## src/rtl/fir_out_requant.sv

```systemverilog
// fir_out_requant
//   Sink-side companion to fir_filter. Decimates the signed filter output
//   stream, rounds (half-up) and saturates each kept value to OUT_W bits, and
//   buffers the results in a small FIFO with a valid/ready handshake.
//   The upstream filter cannot be stalled, so a full FIFO drops words and
//   records the event instead of applying backpressure.
//
//   Pipeline: input/accumulator stage -> requant stage -> FIFO with a
//   registered head word. A kept sample sampled at edge N is visible on
//   out_data_o with out_valid_o=1 after edge N+2 when the FIFO was empty.
//
//   Optional feature macro: FIR_OUT_REQUANT_AVG_EN
//     defined   : every DECIM-sample frame is summed and the sum is
//                 requantized with shift SHIFT+log2(DECIM).
//     undefined : the phase-0 sample of each frame is kept.
//
// Ports
//   clk_i         rising-edge clock
//   reset_i       synchronous active-high reset
//   in_valid_i    y_in_i carries a new sample this cycle
//   y_in_i        signed IN_W-bit filter sample
//   out_valid_o   out_data_o holds a valid word (FIFO non-empty)
//   out_ready_i   downstream accepts the word when out_valid_o is high
//   out_data_o    signed OUT_W-bit requantized sample
//   ovf_sticky_o  set when a word is dropped on a full FIFO
//   drop_count_o  saturating count of dropped words
//   sat_flag_o    high while the requant stage holds a clipped result
module fir_out_requant #(
  parameter int IN_W       = 16,
  parameter int OUT_W      = 8,
  parameter int SHIFT      = 4,
  parameter int DECIM      = 2,
  parameter int FIFO_DEPTH = 4
) (
  input  logic                    clk_i,
  input  logic                    reset_i,
  input  logic                    in_valid_i,
  input  logic signed [IN_W-1:0]  y_in_i,
  output logic                    out_valid_o,
  input  logic                    out_ready_i,
  output logic signed [OUT_W-1:0] out_data_o,
  output logic                    ovf_sticky_o,
  output logic [7:0]              drop_count_o,
  output logic                    sat_flag_o
);

  localparam int LOGD = (DECIM > 1) ? $clog2(DECIM) : 0;
  localparam int PH_W = (DECIM > 1) ? LOGD : 1;
  localparam int AW   = $clog2(FIFO_DEPTH);
`ifdef FIR_OUT_REQUANT_AVG_EN
  localparam int ACC_W = IN_W + LOGD;
  localparam int ESH   = SHIFT + LOGD;
`else
  localparam int ACC_W = IN_W;
  localparam int ESH   = SHIFT;
`endif

  localparam logic [PH_W-1:0]     PH_LAST  = PH_W'(DECIM - 1);
  localparam logic [PH_W-1:0]     PH_ZERO  = {PH_W{1'b0}};
  localparam logic signed [ACC_W:0] RND     = (ACC_W + 1)'(2 ** (ESH - 1));
  localparam logic signed [ACC_W:0] SAT_MAX = (ACC_W + 1)'(2 ** (OUT_W - 1) - 1);
  localparam logic signed [ACC_W:0] SAT_MIN = (ACC_W + 1)'(-(2 ** (OUT_W - 1)));

  // Round half-up, arithmetic shift, clip. Returns {clipped, value}.
  function automatic logic [OUT_W:0] requant(input logic signed [ACC_W-1:0] v);
    logic signed [ACC_W:0] ext;
    logic signed [ACC_W:0] t;
    logic [OUT_W:0]        r;
    ext = {v[ACC_W-1], v};
    t   = (ext + RND) >>> ESH;
    if (t > SAT_MAX) begin
      r = {1'b1, SAT_MAX[OUT_W-1:0]};
    end else if (t < SAT_MIN) begin
      r = {1'b1, SAT_MIN[OUT_W-1:0]};
    end else begin
      r = {1'b0, t[OUT_W-1:0]};
    end
    return r;
  endfunction

  logic [PH_W-1:0]         phase_q, phase_d;
  logic                    s0_vld_q, s0_vld_d;
  logic signed [ACC_W-1:0] s0_val_q, s0_val_d;   // kept sample, or frame accumulator
  logic                    st_vld_q, st_vld_d;
  logic [OUT_W-1:0]        st_data_q, st_data_d;
  logic                    st_sat_q, st_sat_d;
  logic [AW:0]             wr_q, wr_d, rd_q, rd_d;
  logic [OUT_W-1:0]        mem_q [FIFO_DEPTH];
  logic [OUT_W-1:0]        head_q, head_d;
  logic                    out_valid_q, out_valid_d;
  logic                    ovf_q, ovf_d;
  logic [7:0]              drop_q, drop_d;
  logic [OUT_W:0]          rq_s;
  logic                    full_s, pop_s, push_s, drop_s;

  // Next-state logic for decimation, requant stage and FIFO bookkeeping.
  always_comb begin
    phase_d     = phase_q;
    s0_vld_d    = 1'b0;
    s0_val_d    = s0_val_q;
    st_vld_d    = 1'b0;
    st_data_d   = st_data_q;
    st_sat_d    = 1'b0;
    wr_d        = wr_q;
    rd_d        = rd_q;
    head_d      = head_q;
    out_valid_d = 1'b0;
    ovf_d       = ovf_q;
    drop_d      = drop_q;
    rq_s        = requant(s0_val_q);

    if (in_valid_i) begin
      if (phase_q == PH_LAST) begin
        phase_d = PH_ZERO;
      end else begin
        phase_d = phase_q + PH_W'(1);
      end
    end else begin
      phase_d = phase_q;
    end

`ifdef FIR_OUT_REQUANT_AVG_EN
    // Phase 0 restarts the sum; the frame is handed on once its last sample is in.
    if (in_valid_i) begin
      if (phase_q == PH_ZERO) begin
        s0_val_d = ACC_W'(y_in_i);
      end else begin
        s0_val_d = s0_val_q + ACC_W'(y_in_i);
      end
      s0_vld_d = (phase_q == PH_LAST);
    end else begin
      s0_val_d = s0_val_q;
      s0_vld_d = 1'b0;
    end
`else
    if (in_valid_i && (phase_q == PH_ZERO)) begin
      s0_vld_d = 1'b1;
      s0_val_d = y_in_i;
    end else begin
      s0_vld_d = 1'b0;
      s0_val_d = s0_val_q;
    end
`endif

    st_vld_d = s0_vld_q;
    if (s0_vld_q) begin
      st_data_d = rq_s[OUT_W-1:0];
      st_sat_d  = rq_s[OUT_W];
    end else begin
      st_data_d = st_data_q;
      st_sat_d  = 1'b0;
    end

    full_s = (wr_q[AW] != rd_q[AW]) && (wr_q[AW-1:0] == rd_q[AW-1:0]);
    pop_s  = out_valid_q && out_ready_i;
    push_s = st_vld_q && (!full_s || pop_s);
    drop_s = st_vld_q && full_s && !pop_s;

    if (push_s) begin
      wr_d = wr_q + (AW + 1)'(1);
    end else begin
      wr_d = wr_q;
    end
    if (pop_s) begin
      rd_d = rd_q + (AW + 1)'(1);
    end else begin
      rd_d = rd_q;
    end

    // The head word is registered; when the incoming word lands at the new
    // read slot it bypasses the memory.
    if (push_s && (wr_q[AW-1:0] == rd_d[AW-1:0])) begin
      head_d = st_data_q;
    end else begin
      head_d = mem_q[rd_d[AW-1:0]];
    end
    out_valid_d = (wr_d != rd_d);

    ovf_d = ovf_q | drop_s;
    if (drop_s && (drop_q != 8'hFF)) begin
      drop_d = drop_q + 8'd1;
    end else begin
      drop_d = drop_q;
    end
  end

  // Pipeline, pointer and status registers.
  always_ff @(posedge clk_i) begin
    if (reset_i) begin
      phase_q     <= PH_ZERO;
      s0_vld_q    <= 1'b0;
      s0_val_q    <= {ACC_W{1'b0}};
      st_vld_q    <= 1'b0;
      st_data_q   <= {OUT_W{1'b0}};
      st_sat_q    <= 1'b0;
      wr_q        <= {(AW + 1){1'b0}};
      rd_q        <= {(AW + 1){1'b0}};
      head_q      <= {OUT_W{1'b0}};
      out_valid_q <= 1'b0;
      ovf_q       <= 1'b0;
      drop_q      <= 8'd0;
    end else begin
      phase_q     <= phase_d;
      s0_vld_q    <= s0_vld_d;
      s0_val_q    <= s0_val_d;
      st_vld_q    <= st_vld_d;
      st_data_q   <= st_data_d;
      st_sat_q    <= st_sat_d;
      wr_q        <= wr_d;
      rd_q        <= rd_d;
      head_q      <= head_d;
      out_valid_q <= out_valid_d;
      ovf_q       <= ovf_d;
      drop_q      <= drop_d;
    end
  end

  // FIFO storage.
  always_ff @(posedge clk_i) begin
    if (reset_i) begin
      for (int i = 0; i < FIFO_DEPTH; i++) begin
        mem_q[i] <= {OUT_W{1'b0}};
      end
    end else if (push_s) begin
      mem_q[wr_q[AW-1:0]] <= st_data_q;
    end else begin
      mem_q[wr_q[AW-1:0]] <= mem_q[wr_q[AW-1:0]];
    end
  end

  assign out_valid_o  = out_valid_q;
  assign out_data_o   = head_q;
  assign ovf_sticky_o = ovf_q;
  assign drop_count_o = drop_q;
  assign sat_flag_o   = st_sat_q;

endmodule

```

## config.mk

```make
export PLATFORM = asap7
export DESIGN_NAME = fir_out_requant
export DESIGN_NICKNAME = d
export VERILOG_FILES = /design/src/rtl/fir_out_requant.sv
export SDC_FILE = /design/constraint.sdc
export NUM_CORES = 1
export LEC_CHECK = 0
export BUFFER_PORTS_ARGS = -buffer_cell BUFx4_ASAP7_75t_R
export CAP_MARGIN = 5
export CORE_MARGIN = 1.5
export CORE_UTILIZATION = 35
export CORNER = TC
export DETAILED_ROUTE_END_ITERATION = 10
export PLACE_DENSITY_LB_ADDON = 0.15
export SLEW_MARGIN = 20
export SYNTH_ARGS = -nofsm -noshare
export SYNTH_HDL_FRONTEND = slang
export SYNTH_SLANG_ARGS = --single-unit
```

## constraint.sdc

```tcl
# times in ps, capacitances in fF
create_clock -name clk_i -period 490 [get_ports clk_i]
set_clock_uncertainty 5 [all_clocks]
set_input_delay 73.5 -clock clk_i [delete_from_list [all_inputs] [get_ports clk_i]]
set_output_delay 73.5 -clock clk_i [all_outputs]
set_load 0.5 [all_outputs]
```

After elaboration in Yosys (flattened, before gate mapping) --
Memories as Yosys holds them, arrays and structs flattened. A register that Yosys moved wholly into a read port is not among the register bits. Index checks and enable logic that the tools add are counted.
Storage, ports and cells: RAM bits 32, memories kept 1, register bits after elaboration 44, word-level logic and storage cells 59, input port bits 20
Memories:
- mem_q | depth 4, width 8, rd ports 1, clocked after Yosys merged registers in 1, write ports 4, line 88 | logic [OUT_W-1:0] mem_q [FIFO_DEPTH];
Operators by class: bitwise gates (word level) 4, order comparisons 2, add/sub/neg operators 5, equality and inequality tests 5, mux-type cells 18, reduce and logical (&&, ||, !) cells 13
Operator list (number):
- $mux W9 | 2
- $add A16 B5 Y17 const B | 1
- $mux W8 | 2
- $gt A13 B8 Y1 const B | 1
- $lt A13 B8 Y1 const B | 1
- $mux W1 | 11
- $add A8 B1 Y8 const B | 1
- $ne A8 B8 Y1 const B | 1
- $reduce_or A8 Y1 | 1
- $logic_and A1 B1 Y1 | 7
- $add A3 B1 Y3 const B | 2
- $mux W3 | 2
- $ne A3 B3 Y1 | 1
- $eq A2 B2 Y1 | 1
- $logic_not A1 Y1 | 2
- $mux W2 | 1
- $not A1 Y1 | 2
- $or A1 B1 Y1 | 2
- $reduce_and A2 Y1 | 1
- $reduce_or A2 Y1 | 1
- $add A1 B1 Y1 const B | 1
- $logic_or A1 B1 Y1 | 1
- $ne A0 B0 Y1 | 1
- $ne A1 B1 Y1 | 1

Depth between registers and ports, before layout --
Gate-level depths: netlist of run 1.
depth after elaboration 12, mapped depth 9

Worst setup path after synthesis of run 1 --
OpenSTA, ideal clock, no wires.
path kind register to register, from register s0_val_q[4], to register st_data_q[1], library setup time 15.2 ps, arrival 297.5 ps, cell stages (with the launch flop) 8, setup slack 172.3 ps, cell sequence DFFHQNx1 > OR4x2 > OR5x1 > OA211x2 > BUFx6f > OR3x1 > AO221x1 > INVx2
On the way: cells in the longest elaborated chain, start to end 4
Ends and longest elaborated chain:
- from (decl) | line 83 | logic signed [ACC_W-1:0] s0_val_q, s0_val_d;
- from (signal assigned) | line 192 | s0_val_q <= {ACC_W{1'b0}};
- from (signal assigned) | line 205 | s0_val_q <= s0_val_d;
- $add A16 B5 Y17 * | line 70 | t = (ext + RND) >>> ESH;
- $lt A13 B8 Y1 | line 73 | end else if (t < SAT_MIN) begin
- $mux W9 | line 73
- $mux W9 * | line 71 | if (t > SAT_MAX) begin
- to (signal assigned) | line 194 | st_data_q <= {OUT_W{1'b0}};
- to (signal assigned) | line 207 | st_data_q <= st_data_d;
- to (decl) | line 85 | logic [OUT_W-1:0] st_data_q, st_data_d;
Mark *: on every way between the ends. The rest lies on a longest branch, timed or not. A chain may end at the register's enable or synchronous reset.

Final worst setup path of run 1 --
from register wr_q[0], to register drop_q[7], in the netlist drop_count_o[7]
On the way: cells in the longest elaborated chain, start to end 5
Ends and longest elaborated chain:
- from (decl) | line 87 | logic [AW:0] wr_q, wr_d, rd_q, rd_d;
- from (signal assigned) | line 196 | wr_q <= {(AW + 1){1'b0}};
- from (signal assigned) | line 209 | wr_q <= wr_d;
- $eq A2 B2 Y1 | line 154 | full_s = (wr_q[AW] != rd_q[AW]) && (wr_q[AW-1:0] == rd_q[AW-1:0]);
- $logic_and A1 B1 Y1 | line 154
- $logic_and A1 B1 Y1 (2 in a row) | line 157 | drop_s = st_vld_q && full_s && !pop_s;
- $logic_and A1 B1 Y1 | line 180 | if (drop_s && (drop_q != 8'hFF)) begin
- to (signal assigned) | line 214 | drop_q <= drop_d;
- to (decl) | line 92 | logic [7:0] drop_q, drop_d;
No other way between the ends.

==> run_summary.xml, run 1 <==
<?xml version="1.0" encoding="UTF-8"?>
<metrics>
  <group name="synthesis">
    <metric name="ys_seq_area_share" unit="%">42.26</metric>
    <metric name="ys_warn_count" unit="">1</metric>
    <metric name="ys_seq_elements" unit="">81</metric>
    <metric name="postSynthCellCount" unit="">395</metric>
    <metric name="yosys.area.top_type_share" unit="%">42.26</metric>
    <metric name="synth.net_count" unit="">415</metric>
    <metric name="netlist.top_cell.by_area" unit="">DFFHQNx1_ASAP7_75t_R</metric>
    <metric name="async_flop_share" unit="%">0</metric>
    <metric name="yosys.cell_count.top_type" unit="">DFFHQNx1_ASAP7_75t_R</metric>
    <metric name="synth_ff_type" unit="">DFFHQNx1_ASAP7_75t_R</metric>
    <metric name="synth_cell_types" unit="">30</metric>
    <metric name="post_synth_most_frequent_cells" unit="">DFFHQNx1_ASAP7_75t_R, OR3x1_ASAP7_75t_R, INVx1_ASAP7_75t_R, OA21x2_ASAP7_75t_R, OAI21x1_ASAP7_75t_R</metric>
    <metric name="syn-mean-instance-area" unit="µm²">0.1415</metric>
    <metric name="mappedNetlistArea" unit="µm²">55.89</metric>
    <metric name="ys_top_cells_by_area" unit="">DFFHQNx1_ASAP7_75t_R, OAI21x1_ASAP7_75t_R, OA21x2_ASAP7_75t_R</metric>
  </group>
  <group name="layout">
    <metric name="finish.net_count" unit="">431</metric>
    <metric name="drive_above_1_share" unit="%">32.29</metric>
    <metric name="insertedDiodeCount" unit="">0</metric>
    <metric name="postLayoutCoreUtil" unit="%">39.58</metric>
    <metric name="syn2layout_area_growth" unit="%">10.67</metric>
  </group>
  <group name="critical_path">
    <metric name="crit_fanout" unit="">12</metric>
    <metric name="critical-path-slowest-cell" unit="">DFFHQNx1_ASAP7_75t_R</metric>
    <metric name="worst_setup_path_end_kind" unit="">flip-flop</metric>
    <metric name="timing.critical_path.slowest_cell_delay" unit="ps">90</metric>
    <metric name="worst_setup_path_start_kind" unit="">flip-flop</metric>
    <metric name="critPathRequiredTime" unit="ps">535</metric>
    <metric name="critical_path_class" unit="">reg2reg</metric>
    <metric name="worst_ep_arrival_time" unit="ps">381</metric>
    <metric name="crit_path_cell_trace" unit="">OR2x2, AO21x1, OR3x1, OR4x1, OR3x1, AOI21x1</metric>
    <metric name="worst_path_most_repeated_cell" unit="">OR3x1_ASAP7_75t_R</metric>
  </group>
  <group name="floorplan">
    <metric name="initial_core_utilization" unit="%">35.76</metric>
    <metric name="die_area" unit="µm²">244.5</metric>
    <metric name="io_pins" unit="">39</metric>
    <metric name="die_w" unit="µm">15.64</metric>
    <metric name="dieHeight" unit="µm">15.64</metric>
    <metric name="core" unit="µm²">156.3</metric>
    <metric name="rows" unit="">46</metric>
  </group>
  <group name="routing">
    <metric name="highest_layer" unit="">M5</metric>
    <metric name="detailroute.via_count" unit="">3451</metric>
    <metric name="drt_pass1_iterations" unit="">4</metric>
    <metric name="m2Wirelength" unit="µm">426</metric>
    <metric name="detail_route.wirelength" unit="µm">1012</metric>
    <metric name="vias_per_cell" unit="">6.807</metric>
    <metric name="m4_wirelength" unit="µm">81</metric>
    <metric name="wl_per_cell" unit="µm">1.996</metric>
    <metric name="m3_length" unit="µm">483</metric>
    <metric name="antenna_violating_nets_post_route" unit="">0</metric>
    <metric name="detailedRoute.firstIterationViolations" unit="">67</metric>
    <metric name="detail_route.drc_violations" unit="">0</metric>
  </group>
  <group name="pwr">
    <metric name="vdd_ir_drop_max" unit="µV">1923</metric>
    <metric name="totalPowerFinal" unit="mW">0.4182</metric>
    <metric name="power.leakage" unit="nW">54.99</metric>
    <metric name="powerDensity" unit="nW/µm²">6762</metric>
  </group>
  <group name="timing">
    <metric name="final.period_utilization" unit="%">68.48</metric>
    <metric name="hold_viol_final" unit="">0</metric>
    <metric name="tightestPinTransition" unit="ps">240.4</metric>
    <metric name="timing.setup.tns" unit="ps">0</metric>
    <metric name="period_needed" unit="ps">335.5</metric>
    <metric name="max_freq" unit="MHz">2980</metric>
    <metric name="slew_violations" unit="">0</metric>
    <metric name="rsz0062_at_grt" unit="">false</metric>
    <metric name="report.final.setup_viol" unit="">0</metric>
    <metric name="slew_headroom" unit="%">24.86</metric>
  </group>
  <group name="global_routing">
    <metric name="all_layer_global_routing_usage" unit="%">5.188</metric>
    <metric name="vias_in_the_first_global_route" unit="">3194</metric>
    <metric name="overflow" unit="">0</metric>
    <metric name="grt_pass1_wl" unit="µm">1623</metric>
    <metric name="grt_start_max_net_pins" unit="">47</metric>
  </group>
  <group name="clock_tree">
    <metric name="postCtsSetupBuffers" unit="">0</metric>
    <metric name="clock_tree.buffer_depth" unit="">2</metric>
    <metric name="cts_inserted_buffers" unit="">9</metric>
    <metric name="clock-sinks" unit="">81</metric>
    <metric name="htree_levels" unit="">3</metric>
    <metric name="tritoncts" unit="">built</metric>
    <metric name="clk_latency" unit="ps">64</metric>
    <metric name="clkTransAtPathRegs" unit="ps">24</metric>
    <metric name="cts_resized" unit="">0</metric>
    <metric name="post_cts_hold_buffers" unit="">0</metric>
    <metric name="clockRootBuffer" unit="">BUFx4_ASAP7_75t_R</metric>
  </group>
  <group name="worst_hold_path">
    <metric name="worst_hold_path_type" unit="">in2reg</metric>
  </group>
  <group name="run">
    <metric name="drv.max_cap_violation_count" unit="">0</metric>
  </group>
  <group name="outcome">
    <metric name="run_status" unit="">finished, final reports clean</metric>
  </group>
  <group name="placement">
    <metric name="buffer_ports.inserted" unit="">35</metric>
    <metric name="gpl.final_weighted_congestion" unit="">0.5144</metric>
    <metric name="dp.final_hpwl" unit="µm">684.3</metric>
  </group>
</metrics>
## final timing paths
path,startpoint,endpoint,slack (ps),depth (start not counted)
max,wr_q[0]$_SDFF_PP0_,drop_count_o[7]$_SDFFE_PP0P_,154,6
min,in_valid_i,phase_q$_SDFFE_PP0P_,36,3
max reg2reg,wr_q[0]$_SDFF_PP0_,drop_count_o[7]$_SDFFE_PP0P_,154,6
min reg2reg,ovf_sticky_o$_SDFF_PP0_,ovf_sticky_o$_SDFF_PP0_,50,1
## metal layers
| metal | vias to the layer above | global-route usage (%) |
|---|---|---|
| M5 | 0 | 1.229 |
| M4 | 27 | 2.629 |
| M3 | 134 | 9.791 |
| M2 | 1876 | 11.70 |
| M7 | - | 0 |
| M6 | 0 | 0 |
| M1 | 1414 | - |
## worst max-delay path: cells and delay by family (launching register included)
kind	cells	cell delay, ps
AND/OR/NAND/NOR	4	185
AO/OA/AOI/OAI	2	39
flip-flops	1	90
## state kept, by name, indices dropped and copies added (netlist names), 3 cells and up
register / count
wr_q: 3
out_data_o: 8
s0_val_q: 13
mem_q: 32
drop_count_o: 8
st_data_q: 8
rd_q: 3
## cells in the final DEF (no fill, tap or decap)
cell type and count:
BUFx4f_ASAP7_75t_R 3, OR4x1_ASAP7_75t_R 9, XNOR2x2_ASAP7_75t_R 14, BUFx24_ASAP7_75t_R 1, BUFx10_ASAP7_75t_R 1, AND3x1_ASAP7_75t_R 6, INVx2_ASAP7_75t_R 3, BUFx4_ASAP7_75t_R 44
AOI211x1_ASAP7_75t_R 12, BUFx2_ASAP7_75t_R 1, AOI221x1_ASAP7_75t_R 1, OA211x2_ASAP7_75t_R 16, AO21x1_ASAP7_75t_R 2, OR4x2_ASAP7_75t_R 1, OR2x2_ASAP7_75t_R 4, DFFHQNx1_ASAP7_75t_R 81
NOR2x1_ASAP7_75t_R 9, XOR2x2_ASAP7_75t_R 4, NAND3x1_ASAP7_75t_R 1, OA21x2_ASAP7_75t_R 30, OR5x1_ASAP7_75t_R 1, OR3x1_ASAP7_75t_R 35, OAI22x1_ASAP7_75t_R 16, AND2x2_ASAP7_75t_R 7
AO221x1_ASAP7_75t_R 3, NOR2x2_ASAP7_75t_R 1, AOI21x1_ASAP7_75t_R 23, INVx1_ASAP7_75t_R 30, BUFx3_ASAP7_75t_R 3, AND4x1_ASAP7_75t_R 5, OAI21x1_ASAP7_75t_R 29, AO31x2_ASAP7_75t_R 1
NAND2x1_ASAP7_75t_R 18
## power breakdown
part / leakage, nW / switching (mW) / internal [mW] / total, mW
logic: 34.5 / 0.0305 / 0.0319 / 0.0624
registers: 17.9 / 0.0100 / 0.205 / 0.215
clock network: 2.58 / 0.0656 / 0.0749 / 0.141
total: 55.0 / 0.106 / 0.312 / 0.418
## final cells by class
cell class	count	area, µm²
Fill cell	757	94.42
Inverter	33	1.487
Clock buffer	15	1.983
Timing Repair Buffer	38	3.835
Tap cell	92	2.683
Multi-Input combinational cell	248	28.24
Sequential cell	81	23.62
## logic make-up after synthesis
family | Yosys count | share of synthesized area (%)
and+or+nand+nor | 97 | 15.89
AOI/OAI and AO/OA | 133 | 29.48
buffers and inverters | 66 | 7.201
DFF | 81 | 42.26
xor gates and xnor gates | 18 | 5.166
## through the flow
step                      hold slack, ps  cells  instance area (µm²)  setup WS (ps)
after global routing               30.57    507                61.85          145.0
final                              35.79    507                61.85          154.5
after CTS                          32.69    507                61.85          153.3
after detailed placement           49.73    492                59.87          148.0
after global placement             48.83    492                59.87          149.7
after floorplan                    47.42    395                55.89          172.3
Note: power is estimated with default switching activity, not from simulation.
==> run 2: changes to the inputs <==
==> constraint.sdc (replaced) <==
# times in ps, capacitances in fF
create_clock -name clk_i -period 325 [get_ports clk_i]
set_clock_uncertainty 5 [all_clocks]
set_input_delay 48.75 -clock clk_i [delete_from_list [all_inputs] [get_ports clk_i]]
set_output_delay 48.75 -clock clk_i [all_outputs]
set_load 0.5 [all_outputs]
==> run_summary.xml, run 2 (synthesized netlist as in run 1, its figures left out) <==
<?xml version="1.0" encoding="UTF-8"?>
<metrics>
  <group name="global_routing">
    <metric name="overflow" unit="">0</metric>
    <metric name="all_layer_global_routing_usage" unit="%">5.093</metric>
    <metric name="grt_start_max_net_pins" unit="">36</metric>
    <metric name="vias_in_the_first_global_route" unit="">3279</metric>
    <metric name="grt_pass1_wl" unit="µm">1601</metric>
  </group>
  <group name="timing">
    <metric name="hold_viol_final" unit="">0</metric>
    <metric name="report.final.setup_viol" unit="">0</metric>
    <metric name="max_freq" unit="MHz">3208</metric>
    <metric name="slew_violations" unit="">0</metric>
    <metric name="period_needed" unit="ps">311.7</metric>
    <metric name="final.hold.worst_slack" unit="ps">4.926</metric>
    <metric name="slew_headroom" unit="%">63.76</metric>
    <metric name="tightestPinTransition" unit="ps">116.0</metric>
    <metric name="timing.setup.tns" unit="ps">0</metric>
    <metric name="final.period_utilization" unit="%">95.92</metric>
    <metric name="rsz0062_at_grt" unit="">false</metric>
  </group>
  <group name="floorplan">
    <metric name="rows" unit="">46</metric>
    <metric name="initial_core_utilization" unit="%">35.76</metric>
    <metric name="dieHeight" unit="µm">15.64</metric>
    <metric name="io_pins" unit="">39</metric>
    <metric name="die_area" unit="µm²">244.5</metric>
    <metric name="core" unit="µm²">156.3</metric>
    <metric name="die_w" unit="µm">15.64</metric>
  </group>
  <group name="layout">
    <metric name="biggest_regs" unit="">mem_q (32), s0_val_q (13)</metric>
    <metric name="insertedDiodeCount" unit="">0</metric>
    <metric name="top_register" unit="">mem_q</metric>
    <metric name="finish.net_count" unit="">444</metric>
    <metric name="drive_above_1_share" unit="%">34.50</metric>
    <metric name="layout_common_cells" unit="">DFFHQNx1_ASAP7_75t_R, BUFx4_ASAP7_75t_R, OR3x1_ASAP7_75t_R</metric>
    <metric name="mostFrequentLayoutCell" unit="">DFFHQNx1_ASAP7_75t_R</metric>
    <metric name="final_cell_count_no_fill" unit="">521</metric>
    <metric name="largest_register_ffs" unit="">32</metric>
    <metric name="syn2layout_area_growth" unit="%">13.38</metric>
    <metric name="final_design_area_no_fill" unit="µm²">63.36</metric>
  </group>
  <group name="critical_path">
    <metric name="critical-path-slowest-cell" unit="">DFFHQNx1_ASAP7_75t_R</metric>
    <metric name="worst-path-buf-inv" unit="">1</metric>
    <metric name="critical_path_class" unit="">reg2reg</metric>
    <metric name="worst-r2r-setup-slack" unit="ps">13</metric>
    <metric name="worst_setup_path_start_kind" unit="">flip-flop</metric>
    <metric name="critPathRequiredTime" unit="ps">379</metric>
    <metric name="crit_fanout" unit="">8</metric>
    <metric name="critical_path_depth" unit="">6</metric>
    <metric name="worst_setup_path_end_kind" unit="">flip-flop</metric>
    <metric name="worst-r2r-cell-count" unit="">6</metric>
    <metric name="timing.critical_path.slowest_cell_delay" unit="ps">66</metric>
    <metric name="crit_path_cell_trace" unit="">INVx1, AND3x1, NOR2x1, XNOR2x2, NAND3x1, OAI22x1</metric>
    <metric name="worst_ep_arrival_time" unit="ps">365</metric>
    <metric name="critPathTopFamily" unit="">simple AND/OR/NAND/NOR gates</metric>
  </group>
  <group name="pwr">
    <metric name="power.leakage" unit="nW">57.66</metric>
    <metric name="powerDensity" unit="nW/µm²">10460</metric>
    <metric name="vdd_ir_drop_max" unit="µV">3348</metric>
  </group>
  <group name="clock_tree">
    <metric name="clk_latency" unit="ps">64</metric>
    <metric name="clkTransAtPathRegs" unit="ps">25</metric>
    <metric name="clockRootBuffer" unit="">BUFx4_ASAP7_75t_R</metric>
    <metric name="tritoncts" unit="">built</metric>
    <metric name="clock-sinks" unit="">81</metric>
    <metric name="postCtsSetupBuffers" unit="">0</metric>
    <metric name="htree_levels" unit="">3</metric>
    <metric name="cts_resized" unit="">0</metric>
    <metric name="post_cts_hold_buffers" unit="">0</metric>
    <metric name="cts_inserted_buffers" unit="">9</metric>
    <metric name="clock_tree.buffer_depth" unit="">2</metric>
  </group>
  <group name="routing">
    <metric name="antenna_violating_nets_post_route" unit="">0</metric>
    <metric name="wl_per_cell" unit="µm">1.891</metric>
    <metric name="detailedRoute.firstIterationViolations" unit="">85</metric>
    <metric name="detail_route.drc_violations" unit="">0</metric>
    <metric name="vias_per_cell" unit="">6.655</metric>
    <metric name="detailroute.via_count" unit="">3467</metric>
    <metric name="drt_pass1_iterations" unit="">4</metric>
    <metric name="detail_route.wirelength" unit="µm">985</metric>
  </group>
  <group name="placement">
    <metric name="dp.final_hpwl" unit="µm">710.5</metric>
    <metric name="buffer_ports.inserted" unit="">35</metric>
    <metric name="gpl.final_weighted_congestion" unit="">0.4976</metric>
    <metric name="placed_cells_incl_taps" unit="">505</metric>
    <metric name="detailed_place.area" unit="µm²">61.00</metric>
  </group>
  <group name="worst_hold_path">
    <metric name="worst_hold_path_type" unit="">in2reg</metric>
    <metric name="hold_depth" unit="">2</metric>
  </group>
  <group name="run">
    <metric name="drv.max_cap_violation_count" unit="">0</metric>
  </group>
  <group name="outcome">
    <metric name="run_status" unit="">finished, final reports clean</metric>
  </group>
</metrics>
==> run 2: cell types whose count changed in the layout (fill, tap and decap cells not counted) <==
cell and change:
BUFx3_ASAP7_75t_R +13, INVx3_ASAP7_75t_R +1, BUFx2_ASAP7_75t_R -1, BUFx4f_ASAP7_75t_R -2
BUFx10_ASAP7_75t_R +3
==> run 2: cell type report <==
type / count / area (µm²)
clock inverter: 1 / 0.07290
inverter: 33 / 1.487
multi-input combinational: 248 / 28.24
fill: 741 / 92.90
tap: 92 / 2.683
clock buffer: 15 / 2.289
timing repair buffer: 51 / 4.972
sequential: 81 / 23.62
==> run 2: report_power, final <==
part | leakage [nW] | switching, mW | total (mW) | internal (mW)
registers | 17.9 | 0.0136 | 0.323 | 0.309
logic | 36.5 | 0.0481 | 0.0988 | 0.0507
clock network | 3.23 | 0.103 | 0.241 | 0.138
==> run 2: through the flow <==
| stage | setup slack (ps) | power [mW] | utilization [%] |
|---|---|---|---|
| after floorplan | 7.276 | 0.4169 | - |
| after global placement | 20.44 | 0.4355 | 39.04 |
| after detailed placement | 14.63 | 0.4359 | 39.04 |
| after CTS | 9.505 | 0.6691 | 40.55 |
| after global routing | 0.9004 | 0.6824 | 40.55 |
| final | 13.27 | 0.6628 | 40.55 |
==> run 2: per-layer routing <==
layer,wire (µm),vias to the layer above,track usage (%)
M1,-,1441,-
M2,443,1910,11.58
M3,469,86,9.643
M4,52,30,2.132
M5,21,0,1.527
M6,0,0,0
M7,0,-,0
==> run 2: worst paths after layout <==
path / start / endpoint
setup reg to reg: out_valid_o$_SDFF_PP0_ / out_data_o[4]$_SDFF_PP0_
hold / removal: reset_i / ovf_sticky_o$_SDFF_PP0_
setup / recovery: out_valid_o$_SDFF_PP0_ / out_data_o[4]$_SDFF_PP0_
hold reg to reg: ovf_sticky_o$_SDFF_PP0_ / ovf_sticky_o$_SDFF_PP0_
==> run 2: worst reg2reg max path, stage delays in order, from the launching register on <==
cell	delay [ps]
DFFHQNx1_ASAP7_75t_R	66
INVx1_ASAP7_75t_R	22
AND3x1_ASAP7_75t_R	49
NOR2x1_ASAP7_75t_R	39
XNOR2x2_ASAP7_75t_R	39
NAND3x1_ASAP7_75t_R	60
OAI22x1_ASAP7_75t_R	27
==> run 3: changes to the inputs <==
--- a/config.mk
+++ b/config.mk
@@ -10,6 +10,7 @@
 export CORE_MARGIN = 1.5
 export CORE_UTILIZATION = 35
 export CORNER = TC
+export CTS_CLUSTER_DIAMETER = 40
 export DETAILED_ROUTE_END_ITERATION = 10
 export PLACE_DENSITY_LB_ADDON = 0.15
 export SLEW_MARGIN = 20
==> constraint.sdc (replaced) <==
# times in ps, capacitances in fF
create_clock -name clk_i -period 325 [get_ports clk_i]
set_clock_uncertainty 5 [all_clocks]
set_input_delay 16.25 -clock clk_i [delete_from_list [all_inputs] [get_ports clk_i]]
set_output_delay 16.25 -clock clk_i [all_outputs]
set_load 0.5 [all_outputs]
==> run_summary.xml, run 3 (synthesized netlist as in run 1, its figures left out) <==
<?xml version="1.0" encoding="UTF-8"?>
<metrics>
  <group name="routing">
    <metric name="drt_pass1_iterations" unit="">3</metric>
    <metric name="vias_per_cell" unit="">6.550</metric>
    <metric name="detail_route.drc_violations" unit="">0</metric>
    <metric name="m2Wirelength" unit="µm">439</metric>
    <metric name="detailedRoute.firstIterationViolations" unit="">85</metric>
    <metric name="m4_wirelength" unit="µm">68</metric>
    <metric name="wl_per_cell" unit="µm">1.840</metric>
    <metric name="detail_route.wirelength" unit="µm">1010</metric>
    <metric name="antenna_violating_nets_post_route" unit="">0</metric>
    <metric name="detailroute.via_count" unit="">3596</metric>
    <metric name="m3_length" unit="µm">478</metric>
  </group>
  <group name="layout">
    <metric name="biggest_regs" unit="">mem_q (32), s0_val_q (13)</metric>
    <metric name="insertedDiodeCount" unit="">0</metric>
    <metric name="final.fill_count" unit="">781</metric>
    <metric name="finish.net_count" unit="">472</metric>
    <metric name="largest_register_ffs" unit="">32</metric>
    <metric name="drive_above_1_share" unit="%">38.51</metric>
    <metric name="top_register" unit="">mem_q</metric>
    <metric name="syn2layout_area_growth" unit="%">17.01</metric>
    <metric name="layout_common_cells" unit="">DFFHQNx1_ASAP7_75t_R, BUFx4_ASAP7_75t_R, OR3x1_ASAP7_75t_R</metric>
    <metric name="mostFrequentLayoutCell" unit="">DFFHQNx1_ASAP7_75t_R</metric>
  </group>
  <group name="floorplan">
    <metric name="dieHeight" unit="µm">15.64</metric>
    <metric name="rows" unit="">46</metric>
    <metric name="initial_core_utilization" unit="%">35.76</metric>
    <metric name="io_pins" unit="">39</metric>
    <metric name="die_w" unit="µm">15.64</metric>
    <metric name="core" unit="µm²">156.3</metric>
    <metric name="die_area" unit="µm²">244.5</metric>
  </group>
  <group name="pwr">
    <metric name="vdd_ir_drop_max" unit="µV">3139</metric>
    <metric name="power.leakage" unit="nW">59.52</metric>
    <metric name="powerDensity" unit="nW/µm²">10250</metric>
  </group>
  <group name="clock_tree">
    <metric name="clockRootBuffer" unit="">BUFx4_ASAP7_75t_R</metric>
    <metric name="htree_levels" unit="">3</metric>
    <metric name="cts_resized" unit="">0</metric>
    <metric name="tritoncts" unit="">built</metric>
    <metric name="clock-sinks" unit="">81</metric>
    <metric name="cts_inserted_buffers" unit="">9</metric>
    <metric name="clk_latency" unit="ps">65</metric>
    <metric name="clkTransAtPathRegs" unit="ps">26</metric>
    <metric name="clock_tree.buffer_depth" unit="">2</metric>
  </group>
  <group name="placement">
    <metric name="gpl.final_weighted_congestion" unit="">0.4986</metric>
    <metric name="buffer_ports.inserted" unit="">35</metric>
    <metric name="dp.final_hpwl" unit="µm">707.4</metric>
  </group>
  <group name="global_routing">
    <metric name="all_layer_global_routing_usage" unit="%">5.208</metric>
    <metric name="vias_in_the_first_global_route" unit="">3366</metric>
    <metric name="grt_pass1_wl" unit="µm">1629</metric>
    <metric name="grt_start_max_net_pins" unit="">32</metric>
    <metric name="overflow" unit="">0</metric>
  </group>
  <group name="critical_path">
    <metric name="worst_setup_path_end_kind" unit="">flip-flop</metric>
    <metric name="critical_path_class" unit="">reg2reg</metric>
    <metric name="worst_setup_path_start_kind" unit="">flip-flop</metric>
    <metric name="worst_ep_arrival_time" unit="ps">343</metric>
    <metric name="crit_path_cell_trace" unit="">OR4x2, OR5x1, OA211x2, OR3x1, AO221x1, INVx2</metric>
    <metric name="timing.critical_path.slowest_cell_delay" unit="ps">56</metric>
    <metric name="crit_fanout" unit="">8</metric>
    <metric name="critical-path-slowest-cell" unit="">DFFHQNx1_ASAP7_75t_R</metric>
    <metric name="critPathRequiredTime" unit="ps">373</metric>
  </group>
  <group name="timing">
    <metric name="report.final.setup_viol" unit="">0</metric>
    <metric name="timing.setup.tns" unit="ps">0</metric>
    <metric name="hold_viol_final" unit="">0</metric>
    <metric name="final.hold.worst_slack" unit="ps">5.783</metric>
    <metric name="max_freq" unit="MHz">3383</metric>
    <metric name="rsz0062_at_grt" unit="">false</metric>
    <metric name="slew_headroom" unit="%">63.67</metric>
    <metric name="period_needed" unit="ps">295.6</metric>
    <metric name="slew_violations" unit="">0</metric>
    <metric name="final.period_utilization" unit="%">90.96</metric>
    <metric name="tightestPinTransition" unit="ps">116.3</metric>
  </group>
  <group name="worst_hold_path">
    <metric name="worst_hold_path_type" unit="">in2reg</metric>
  </group>
  <group name="run">
    <metric name="drv.max_cap_violation_count" unit="">0</metric>
  </group>
  <group name="outcome">
    <metric name="run_status" unit="">finished, final reports clean</metric>
  </group>
</metrics>
[run 3: what timing repair did]
action                    CTS  global route
hold endpoints to repair   22             0
setup buffers               0             0
hold buffers               29             0
[run 3: routing by layer]
| layer | vias to the layer above | track usage (%) | part of all wire (%) |
|---|---|---|---|
| M5 | 0 | 1.710 | 2.4 |
| M3 | 115 | 9.902 | 47 |
| M7 | - | 0 | 0 |
| M1 | 1497 | - | - |
| M4 | 31 | 2.148 | 6.7 |
| M6 | 0 | 0 | 0 |
| M2 | 1953 | 11.68 | 43 |
[run 3: worst paths after layout]
check / start / to / slack [ps] / cells past startpoint
setup / recovery: s0_val_q[5]$_SDFFE_PP0P_ / st_data_q[4]$_SDFFE_PP0P_ / 29 / 6
hold / removal: reset_i / mem_q[2][2]$_SDFFCE_PN0P_ / 6 / 4
setup reg to reg: s0_val_q[5]$_SDFFE_PP0P_ / st_data_q[4]$_SDFFE_PP0P_ / 29 / 6
hold reg to reg: ovf_sticky_o$_SDFF_PP0_ / ovf_sticky_o$_SDFF_PP0_ / 48 / 1
[run 3: area by class of cell]
| cell class | instances | area (µm²) | share of cell area [%] |
|---|---|---|---|
| tap | 92 | 2.683 | 4.103 |
| inverter | 33 | 1.487 | 2.274 |
| clock buffer | 15 | 2.260 | 3.456 |
| sequential | 81 | 23.62 | 36.12 |
| clock inverter | 1 | 0.1021 | 0.1561 |
| multi-input combinational | 248 | 28.24 | 43.19 |
| timing repair buffer | 79 | 6.998 | 10.70 |
[run 3: power breakdown]
group          leakage, nW  switching [mW]  internal, mW
Sequential            17.9          0.0135         0.309
Clock                 3.21           0.106         0.137
Combinational         38.4          0.0497        0.0548
Total                 59.5           0.169         0.501
[run 3: critical path: cells and delay by family (launching register included)]
family	cells	cell delay, ps
AOI/OAI and AO/OA	2	75
buffers and inverters	1	8
DFF	1	56
and+or+nand+nor	3	138
[run 3: stage by stage]
stage          area [µm²]  utilization [%]  setup slack [ps]  instances  total power [mW]
2_1_floorplan       55.89                -             7.276        395            0.4169
3_3_place_gp        60.92            38.98             31.07        504            0.4354
3_5_place_dp        60.92            38.98             30.75        504            0.4353
4_1_cts             65.39            41.85             27.97        549            0.6751
5_1_grt             65.39            41.85             17.31        549            0.6911
6_report            65.39            41.85             29.38        549            0.6705
